**src/rtl/tt_um_seq_divider.sv**
```systemverilog
// tt_um_seq_divider: sequential 8-bit / 4-bit unsigned restoring divider.
// One quotient bit per clock, MSB first, with a start/busy/done handshake
// on the bidirectional pins. Optional feature macro: DIV_REMAINDER_EN
// (remainder output register and quotient/remainder select mux).
module tt_um_seq_divider (
    input  logic [7:0] ui_in,
    output logic [7:0] uo_out,
    input  logic [7:0] uio_in,
    output logic [7:0] uio_out,
    output logic [7:0] uio_oe,
    input  logic       ena,
    input  logic       clk,
    input  logic       rst_n
);

    typedef enum logic [1:0] {
        IDLE = 2'd0,
        CALC = 2'd1,
        DONE = 2'd2
    } state_t;

    state_t      state;
    state_t      state_next;

    logic [3:0]  divisor_in;
    logic        start;
    logic        accept;
    logic        busy;
    logic        done;

    // Working registers: dvd shifts left, quotient bits enter at the LSB,
    // so after eight steps dvd holds the quotient.
    logic [7:0]  dvd;
    logic [3:0]  dsr;
    logic [4:0]  partial;
    logic [2:0]  count;

    // Registered results, only updated at completion so no partial value leaks.
    logic [7:0]  quotient;
`ifdef DIV_REMAINDER_EN
    logic [3:0]  remainder;
`endif

    logic [4:0]  shifted;
    logic        take;
    logic [4:0]  partial_step;
    logic [7:0]  dvd_step;

    assign divisor_in = uio_in[3:0];
    assign start      = uio_in[4];
    assign accept     = start && (state != CALC);

    // State register.
    always_ff @(posedge clk or negedge rst_n) begin
        if (!rst_n) begin
            state <= IDLE;
        end else begin
            state <= state_next;
        end
    end

    // Next-state logic and handshake flags.
    always_comb begin
        state_next = state;
        busy       = 1'b0;
        done       = 1'b0;
        case (state)
            IDLE: begin
                if (start) begin
                    state_next = (divisor_in == 4'd0) ? DONE : CALC;
                end
            end
            CALC: begin
                busy = 1'b1;
                if (count == 3'd7) begin
                    state_next = DONE;
                end
            end
            DONE: begin
                done = 1'b1;
                if (start) begin
                    state_next = (divisor_in == 4'd0) ? DONE : CALC;
                end
            end
            default: begin
                state_next = IDLE;
            end
        endcase
    end

    // One restoring shift-subtract step.
    always_comb begin
        shifted      = {partial[3:0], dvd[7]};
        take         = (shifted >= {1'b0, dsr});
        partial_step = take ? (shifted - {1'b0, dsr}) : shifted;
        dvd_step     = {dvd[6:0], take};
    end

    // Operand latch, iteration datapath and result registers.
    always_ff @(posedge clk or negedge rst_n) begin
        if (!rst_n) begin
            dvd       <= '0;
            dsr       <= '0;
            partial   <= '0;
            count     <= '0;
            quotient  <= '0;
`ifdef DIV_REMAINDER_EN
            remainder <= '0;
`endif
        end else if (accept) begin
            dvd     <= ui_in;
            dsr     <= divisor_in;
            partial <= '0;
            count   <= '0;
            if (divisor_in == 4'd0) begin
                quotient  <= 8'hFF;
`ifdef DIV_REMAINDER_EN
                remainder <= 4'h0;
`endif
            end
        end else if (state == CALC) begin
            dvd     <= dvd_step;
            partial <= partial_step;
            count   <= count + 3'd1;
            if (count == 3'd7) begin
                quotient  <= dvd_step;
`ifdef DIV_REMAINDER_EN
                remainder <= partial_step[3:0];
`endif
            end
        end
    end

`ifdef DIV_REMAINDER_EN
    assign uo_out = uio_in[5] ? {4'b0000, remainder} : quotient;
    logic unused;
    assign unused = &{1'b0, ena, uio_in[7:6], partial[4]};
`else
    assign uo_out = quotient;
    logic unused;
    assign unused = &{1'b0, ena, uio_in[7:5], partial[4]};
`endif

    assign uio_out = {done, busy, 6'b00_0000};
    assign uio_oe  = 8'b1100_0000;

endmodule

```
**config.mk**
```make
export PLATFORM = asap7
export DESIGN_NAME = tt_um_seq_divider
export DESIGN_NICKNAME = d
export VERILOG_FILES = /design/src/rtl/tt_um_seq_divider.sv
export SDC_FILE = /design/constraint.sdc
export NUM_CORES = 1
export LEC_CHECK = 0
export ABC_AREA = 1
export BUFFER_PORTS_ARGS = -buffer_cell BUFx2_ASAP7_75t_R
export CAP_MARGIN = 20
export CORE_MARGIN = 0.5
export CORE_UTILIZATION = 56
export CORNER = WC
export CTS_BUF_LIST = BUFx8_ASAP7_75t_R
export DETAILED_ROUTE_END_ITERATION = 8
export PLACE_DENSITY = 0.89
export SLEW_MARGIN = 20
export SYNTH_ARGS = -nofsm -noshare
export SYNTH_HDL_FRONTEND = slang
export SYNTH_SLANG_ARGS = --single-unit
```
**constraint.sdc**
```tcl
# times in ps, capacitances in fF
create_clock -name clk -period 560 [get_ports clk]
set_input_delay 56 -clock clk [delete_from_list [all_inputs] [get_ports clk]]
set_output_delay 56 -clock clk [all_outputs]
set_load 5 [all_outputs]
```
==> flow_summary.json, run 1 <==
{
  "final.hold.worst_slack_ps": 20.2,
  "sort_of_element_at_the_end_of_the_critical_path": "flip-flop",
  "vias": 1541,
  "synthesis.area_um2": 24.3,
  "cp_common_cell": "INVx2",
  "place_congestion": 0.495,
  "first_global_vias": 1488,
  "post_route_cells_drive_above_1_share": 0.241,
  "detailedRoute.firstIterationViolations": 28,
  "max_freq_ghz": 2.15,
  "m3_wirelength_um": 211,
  "synth_xor_area_frac": 0.0330,
  "worst-slew-pin-transition_ps": 206,
  "synth_seq_cells": 29,
  "result_of_the_run": "completed",
  "synth_sequential_area_ratio": 0.453,
  "shortest_period_the_worst_path_allows_ps": 465,
  "numCtsBuffers": 5,
  "main_combinational_cell_family_by_area_after_synthesis": "compound AO/OA/AOI/OAI gates",
  "critPathLaunchType": "flip-flop",
  "static_leakage_nw": 235,
  "cts.reportedPaths.clkPinSlew_ps": 20,
  "final-setup-viol-count": 0,
  "routed_via_density": 5.50,
  "placementRows": 24,
  "critical_path.slowest_cell": "DFFASRHQNx1",
  "cts_tree": "built",
  "post_synth_fa_ha_maj_area_fraction": 0.00841,
  "worstSkewPairLatency_ps": 66,
  "synth.distinct_cells": 27,
  "ctsResizeCount": 0,
  "m2Wirelength_um": 131,
  "synthesis.yosys.warnings": 1,
  "dp_hpwl_um": 297,
  "post_synth_inst_count": 177,
  "nets": 251,
  "cp_cell_sequence": "INVx2 > NOR2x2 > INVx2 > NOR2x1 > AOI21x1 > INVx4 > NAND2x1 > OA21x2",
  "worst_hold_path_type": "in2reg",
  "dr_wl_m4_um": 30,
  "cts_root_buffer": "BUFx8",
  "grt_overflow_total": 0,
  "routed_wire_length_per_instance_um": 1.40,
  "area_growth_syn_to_layout_pct": 19.2,
  "design.portCount": 43,
  "final.setup.tns_ps": 0,
  "initial_cell_density_of_the_core": 0.573,
  "slowest_delay_ps": 131,
  "totalWireLength_um": 392,
  "rsz0062_at_grt": "false",
  "slew_viol_final": 0,
  "post_synth_and_or_nand_nor_area_fraction": 0.133,
  "final_hold_violation_count": 0,
  "chipHeight_um": 7.58,
  "fp.dieArea_um2": 57.5,
  "ant_nets": 0,
  "worstPathArrival_ps": 501,
  "timing.setup.critical_path_class": "reg2reg",
  "clock_skew_ps": 3.11,
  "max_slew_headroom": 0.358,
  "placed_cells_incl_taps": 272,
  "n_antenna_cell": 0,
  "power.density_cell_area_nw_per_um2": 10800,
  "post_synthesis_average_cell_area_um2": 0.137,
  "holdBufCountCts": 0,
  "critPathRequiredTime_ps": 595,
  "dieWidth_um": 7.58,
  "remaining_drc_errors": 0,
  "cap_viol_max_count": 0,
  "grt_first_pass_wirelength_um": 652,
  "clock_path_buffers": 2,
  "layout.filler_cells": 230,
  "fin_crit_sh": 0.831,
  "grt_max_degree": 30,
  "complex_gate_fraction_of_the_synthesized_area": 0.246,
  "placeable_core_area_um2": 42.3,
  "drtPass1Iterations": 2,
  "io_buffers": 24,
  "clock-sinks": 29,
  "vdd.ir_drop.worst_mv": 2.66,
  "finalNonFillerCells": 280,
  "worst-path-max-fanout": 9,
  "post-cts-setup-buffer-count": 0,
  "grtUsageTotal": 0.0914,
  "cts.htree.levels": 2
}
==> worst max-delay path: cells and delay by family (launching register included) <==
family / cells / cell delay, ps
flops: 1 / 131
compound gates: 2 / 96
simple gates: 3 / 95
buf+inv: 3 / 110
==> layer usage <==
metal  track usage  part of all wire  vias up
M7               0                 0        -
M6               0                 0        0
M5          0.0351             0.046        0
M4          0.0312             0.077       25
M3           0.190              0.54       85
M2           0.191              0.33      812
M1               -                 -      619
==> synth_stat cells <==
cell type	n	area (µm²)
NAND3x1	4	0.642
INVx4	1	0.0875
OAI21x1	8	0.933
AOI21x1	12	1.40
AO221x1	2	0.292
NAND2x1	4	0.350
TIEHIx1	1	0.0437
AO22x1	1	0.131
BUFx3	1	0.0875
AOI22x1	1	0.146
AO21x1	18	1.57
DFFASRHQNx1	29	11.0
BUFx2	19	1.39
AO32x1	5	0.583
INVx1	29	1.27
OAI22x1	1	0.146
FAx1	1	0.204
NOR2x2	2	0.292
OR4x1	1	0.102
INVx2	3	0.175
AND3x1	2	0.175
NOR2x1	14	1.22
OA21x2	6	0.612
OA22x2	1	0.146
AND2x2	5	0.437
TIELOx1	1	0.0437
XOR2x2	5	0.802
==> stage by stage <==
stage          utilization  total power [mW]  worst slack, ps  instance area [µm²]
2_1_floorplan            -             0.251              139                 26.1
3_3_place_gp         0.659             0.267              108                 27.9
3_5_place_dp         0.659             0.271              102                 27.9
4_1_cts              0.683             0.313             97.4                 28.9
5_1_grt              0.683             0.324             78.9                 28.9
6_report             0.683             0.312             94.6                 28.9
==> worst paths after layout <==
kind / depth (start not counted) / end / slack (ps) / startpoint
max: 8 / uo_out[0] / 95 / state[1]
min: 2 / dvd[2] / 20 / ui_in[2]
max reg2reg: 8 / uo_out[0] / 95 / state[1]
min reg2reg: 1 / uo_out[2] / 82 / uo_out[2]
max in group asynchronous: 1 / partial[2] / 493 / rst_n
min in group asynchronous: 1 / partial[1] / 25 / rst_n
==> registers in the layout, summed over array words and instances, names as in the netlist <==
register and cells:
uo_out 8, state 2, dsr 4, count 3
dvd 8, partial 4
==> where the power goes <==
part,switching [mW],leakage [nW],total (mW),internal [mW]
clock,0.0174,18.3,0.0420,0.0246
combinational,0.0893,147,0.162,0.0721
sequential,0.0229,70.0,0.108,0.0853
total,0.130,235,0.312,0.182
==> layout by cell type (no fill, tap or decap), drive strengths merged <==
cell type / instances
AO22: 1
AOI21: 12
AND3: 2
OAI21: 8
DFFASRHQN: 29
NOR2: 16
XOR2: 5
OAI22: 1
FA: 1
TIELO: 12
OR4: 1
AND2: 5
OA21: 6
OA22: 1
AO221: 2
INV: 36
NAND2: 4
AOI22: 1
TIEHI: 31
AO21: 18
AO32: 5
BUF: 31
NAND3: 4
==> kinds of logic after synthesis <==
| kind of cell | Yosys count |
|---|---|
| AO/OA/AOI/OAI | 55 |
| buffers and inverters | 53 |
| AND/OR/NAND/NOR | 32 |
| flip-flops | 29 |
| XOR/XNOR | 5 |
| other | 2 |
| adder cells (fa/ha/maj) | 1 |
==> cell type report <==
type | instances | area (µm²) | area share
clock inverter | 3 | 0.160 | 0.00554
inverter | 33 | 1.53 | 0.0529
clock buffer | 5 | 0.875 | 0.0302
multi-input combinational | 93 | 10.2 | 0.352
sequential | 29 | 11.0 | 0.380
tie | 43 | 1.88 | 0.0650
timing repair buffer | 26 | 1.90 | 0.0655
tap | 48 | 1.40 | 0.0484
(Power assumes the default switching activity.)
==> run 2: changes to the inputs <==
- ABC_AREA: 1 -> 0
- clock period: 560 -> 480 ps (I/O delays scaled with it)
==> flow_summary.json, run 2 <==
{
  "result_of_the_run": "completed",
  "vias": 1610,
  "ant_nets": 0,
  "totalWireLength_um": 390,
  "post_synth_inst_count": 174,
  "shortest_period_the_worst_path_allows_ps": 439,
  "worst-path-max-fanout": 17,
  "power.density_cell_area_nw_per_um2": 12200,
  "final.setup.tns_ps": 0,
  "synthesis.area_um2": 24.5,
  "nets": 245,
  "reg2reg_end": "count[1]",
  "setup.worst_path.start": "state[0]",
  "critPathRequiredTime_ps": 432,
  "chipHeight_um": 7.62,
  "clock_skew_ps": 2.35,
  "grtUsageTotal": 0.0920,
  "synthesis.yosys.warnings": 1,
  "static_leakage_nw": 242,
  "slowest_delay_ps": 100,
  "remaining_drc_errors": 0,
  "worst-slew-pin-transition_ps": 192,
  "critPathLaunchType": "flip-flop",
  "most-common-layout-cells": "31 x TIEHIx1, 29 x DFFASRHQNx1, 29 x BUFx2, 18 x AND3x1, 17 x INVx1",
  "cts_tree": "built",
  "r2r.worst_path.cells": 6,
  "dp_hpwl_um": 295,
  "place_ws_ps": 75.2,
  "grt_max_degree": 30,
  "max_slew_headroom": 0.401,
  "cts.reportedPaths.clkPinSlew_ps": 19,
  "dieWidth_um": 7.62,
  "layout.filler_cells": 216,
  "drtPass1Iterations": 3,
  "initial_cell_density_of_the_core": 0.580,
  "rsz0062_at_grt": "false",
  "cts.htree.levels": 2,
  "placeable_core_area_um2": 42.3,
  "worstPathArrival_ps": 391,
  "cts_root_buffer": "BUFx8",
  "holdBufCountCts": 0,
  "timing.final.ws_setup_ps": 40.7,
  "n_antenna_cell": 0,
  "timing.setup.critical_path_class": "reg2out",
  "numCtsBuffers": 5,
  "endpoint": "uio_out[6]",
  "placementRows": 24,
  "worstSkewPairLatency_ps": 65,
  "post_route_cells_drive_above_1_share": 0.258,
  "leading_cell_type_in_the_layout_fill_and_taps_excluded": "TIEHIx1",
  "io_buffers": 24,
  "design.portCount": 43,
  "slew_viol_final": 0,
  "detailedRoute.firstIterationViolations": 30,
  "cap_viol_max_count": 0,
  "synth_sequential_area_ratio": 0.448,
  "post_synthesis_average_cell_area_um2": 0.141,
  "fp.dieArea_um2": 58.0,
  "final_core_util": 0.686,
  "leading_cell_types_by_count_after_synthesis": "29 x DFFASRHQNx1, 26 x BUFx2, 18 x AND3x1",
  "regToRegSetupSlack_ps": 73,
  "post-cts-setup-buffer-count": 0,
  "clock-sinks": 29,
  "routed_wire_length_per_instance_um": 1.43,
  "place_congestion": 0.485,
  "routed_via_density": 5.90,
  "synth.distinct_cells": 29,
  "worst_hold_path_type": "in2async",
  "first_global_vias": 1555,
  "area_growth_syn_to_layout_pct": 18.4,
  "sort_of_element_at_the_end_of_the_critical_path": "primary output",
  "fin_crit_sh": 0.915,
  "critical_path.slowest_cell": "DFFASRHQNx1",
  "synth.area.top_cells": "DFFASRHQNx1 45%, BUFx2 7.7%, AOI21x1 7.1%, AND3x1 6.4%, NAND2x1 4.3%",
  "synthMostInstantiatedCell": "DFFASRHQNx1",
  "final_hold_violation_count": 0,
  "final-setup-viol-count": 0,
  "final.hold.worst_slack_ps": 16.1,
  "grt_overflow_total": 0,
  "synth_top_cell_area_share": 0.448,
  "max_freq_ghz": 2.28,
  "grt_first_pass_wirelength_um": 654,
  "ctsResizeCount": 0,
  "vdd.ir_drop.worst_mv": 2.59,
  "cp_cell_sequence": "INVx1 > NAND2x2 > INVx2 > BUFx2",
  "rr_startpoint": "state[0]",
  "synth-async-reset-ratio": 1.00,
  "clock_path_buffers": 2,
  "synth_seq_cells": 29,
  "synth_top_flop_cell": "DFFASRHQNx1",
  "synth_top_cell_by_area": "DFFASRHQNx1"
}
[run 2: stage by stage]
step / area (µm²) / cells / power [mW]
floorplan: 26.3 / 215 / 0.281
global placement: 27.9 / 266 / 0.299
detailed placement: 27.9 / 266 / 0.303
CTS: 29.0 / 273 / 0.355
global route: 29.0 / 273 / 0.367
finish: 29.0 / 273 / 0.354
[run 2: how the worst min path moves through the flow]
| stage | slack, ps | end |
|---|---|---|
| after floorplan | 20 | count[0] |
| after global placement | 83 | partial[3] |
| after detailed placement | 85 | uo_out[4] |
| after CTS | 21 | dvd[3] |
| after global routing | 25 | dvd[3] |
| final | 16 | dvd[3] |
[run 2: cell families (layout without fill, tap and decap cells)]
logic type               Yosys count  count (layout)  synth area share
AO/OA/AOI/OAI                     47              47             0.234
AND/OR/NAND/NOR                   47              47             0.173
buffers and inverters             45              55             0.113
flip-flops                        29              29             0.448
XOR/XNOR                           3               3            0.0196
other                              2              43           0.00357
adder cells (fa/ha/maj)            1               1           0.00832
[run 2: critical path, delay by kind of cell, from the launching register on]
family,cells,cell delay (ps)
buffers and inverters,3,163
flip-flops,1,100
AND/OR/NAND/NOR,1,59
[run 2: where the power goes]
part	total, mW	switching (mW)	internal, mW
Clock	0.0522	0.0188	0.0333
Sequential	0.124	0.0272	0.0968
Combinational	0.178	0.0968	0.0809
Total	0.354	0.143	0.211
[run 2: final cells by class]
| class | count | area, µm² | share of cell area |
|---|---|---|---|
| clock buffer | 6 | 1.05 | 0.0361 |
| timing repair buffer | 29 | 2.11 | 0.0728 |
| inverter | 19 | 0.875 | 0.0301 |
| tap | 48 | 1.40 | 0.0482 |
| sequential | 29 | 11.0 | 0.379 |
| tie | 43 | 1.88 | 0.0648 |
| multi-input combinational | 98 | 10.7 | 0.368 |
| clock inverter | 1 | 0.0437 | 0.00151 |
[run 2: metal layers]
| layer | wire (µm) | GRT usage | vias up |
|---|---|---|---|
| M7 | 0 | 0 | - |
| M6 | 0 | 0 | 0 |
| M5 | 20 | 0.0446 | 0 |
| M4 | 38 | 0.0324 | 26 |
| M3 | 200 | 0.185 | 104 |
| M2 | 131 | 0.189 | 855 |
| M1 | - | - | 625 |
==> run 3: changes to the inputs <==
- CORE_ASPECT_RATIO: default -> 0.8
==> flow_summary.json, run 3 (synthesized netlist as in run 2, its figures left out) <==
{
  "result_of_the_run": "completed",
  "fin_crit_sh": 0.912,
  "placementRows": 21,
  "clock-sinks": 29,
  "cts.htree.levels": 2,
  "rr_startpoint": "state[0]",
  "place_congestion": 0.500,
  "worst-slew-pin-transition_ps": 191,
  "leading_cell_type_in_the_layout_fill_and_taps_excluded": "TIEHIx1",
  "dieWidth_um": 8.40,
  "final_core_util": 0.692,
  "worstPathArrival_ps": 390,
  "grtUsageTotal": 0.0943,
  "post-cts-setup-buffer-count": 0,
  "chipHeight_um": 6.92,
  "rsz0062_at_grt": "false",
  "n_antenna_cell": 0,
  "routed_wire_length_per_instance_um": 1.49,
  "timing.setup.critical_path_class": "reg2out",
  "worst_hold_path_type": "in2async",
  "holdBufCountCts": 0,
  "area_growth_syn_to_layout_pct": 17.4,
  "routed_via_density": 6.20,
  "initial_cell_density_of_the_core": 0.589,
  "cts_root_buffer": "BUFx8",
  "final_hold_violation_count": 0,
  "vias": 1661,
  "ctsResizeCount": 0,
  "max_slew_headroom": 0.403,
  "m3_wirelength_um": 198,
  "fp.dieArea_um2": 58.1,
  "critPathLaunchType": "flip-flop",
  "final.setup.tns_ps": 0,
  "shortest_period_the_worst_path_allows_ps": 438,
  "cts.reportedPaths.clkPinSlew_ps": 20,
  "io_buffers": 24,
  "grt_first_pass_wirelength_um": 686,
  "placed_cells_incl_taps": 260,
  "critPathRequiredTime_ps": 432,
  "cap_viol_max_count": 0,
  "dr_wl_m4_um": 42,
  "finalNonFillerCells": 268,
  "clock_path_buffers": 2,
  "layout.filler_cells": 219,
  "remaining_drc_errors": 0,
  "vdd.ir_drop.worst_mv": 4.47,
  "sort_of_element_at_the_end_of_the_critical_path": "primary output",
  "endpoint": "uio_out[6]",
  "worstSkewPairLatency_ps": 65,
  "detailedRoute.firstIterationViolations": 38,
  "first_global_vias": 1614,
  "numCtsBuffers": 5,
  "most-common-layout-cells": "31 x TIEHIx1, 29 x DFFASRHQNx1, 29 x BUFx2, 18 x AND3x1, 17 x INVx1",
  "design.portCount": 43,
  "clock_skew_ps": 2.51,
  "slew_viol_final": 0,
  "ant_nets": 0,
  "post_route_cells_drive_above_1_share": 0.261,
  "drtPass1Iterations": 4,
  "final-setup-viol-count": 0,
  "placeable_core_area_um2": 41.6,
  "totalWireLength_um": 399,
  "dp_hpwl_um": 307,
  "power.density_cell_area_nw_per_um2": 12200,
  "setup.worst_path.start": "state[0]",
  "static_leakage_nw": 240,
  "area.sequential_um2": 11.0,
  "regToRegSetupSlack_ps": 76,
  "r2r.worst_path.cells": 6,
  "reg2reg_end": "count[1]",
  "max_freq_ghz": 2.28,
  "cts_tree": "built",
  "m2Wirelength_um": 141,
  "multi_input_comb_area_um2": 10.7,
  "grt_max_degree": 30,
  "worst-path-max-fanout": 15,
  "nets": 245,
  "final.hold.worst_slack_ps": 18.5,
  "grt_overflow_total": 0
}
run 3: changes by cell type in the layout (fill, tap and decap cells not counted):
| cell | delta |
|---|---|
| BUFx8 | -1 |
| INVx2 | +2 |
run 3: where the power goes:
| group | internal, mW | switching, mW | total (mW) | leakage (nW) |
|---|---|---|---|---|
| sequential | 0.0967 | 0.0272 | 0.124 | 73.6 |
| clock | 0.0287 | 0.0202 | 0.0489 | 18.3 |
| combinational | 0.0808 | 0.0968 | 0.178 | 148 |
| total | 0.206 | 0.144 | 0.351 | 240 |
run 3: routing by layer:
layer  GRT usage  vias up  share of wire
M7             0        -              0
M6             0        0              0
M5        0.0335        0          0.040
M4        0.0273       34           0.11
M3         0.187      125           0.50
M2         0.219      876           0.35
M1             -      626              -
run 3: per-stage QoR:
stage	instance area [µm²]	setup slack (ps)	power, mW
2_1_floorplan	26.3	99.8	0.281
3_3_place_gp	27.8	81.8	0.299
3_5_place_dp	27.8	78.4	0.303
4_1_cts	28.8	43.4	0.351
5_1_grt	28.8	29.9	0.364
6_report	28.8	42.0	0.351
run 3: worst min-delay path by stage:
stage	endpoint	depth (start not counted)	start	slack (ps)
final	uo_out[5]	1	rst_n	19
after global routing	uo_out[7]	1	rst_n	26
after CTS	uo_out[7]	1	rst_n	22
after floorplan	count[0]	0	rst_n	20
after global placement	partial[3]	1	partial[3]	83
after detailed placement	partial[3]	1	partial[3]	82
run 3: cell type report:
cell class                 instances  share of cell area
sequential                        29               0.382
clock buffer                       5              0.0304
tie                               43              0.0653
tap                               42              0.0425
multi-input combinational         98               0.371
timing repair buffer              29              0.0734
clock inverter                     3             0.00557
inverter                          19              0.0304
run 3: critical path, stage by stage (launching register included):
cell and delay (ps):
DFFASRHQNx1 98, INVx1 54, NAND2x2 54, INVx2 57
BUFx2 60
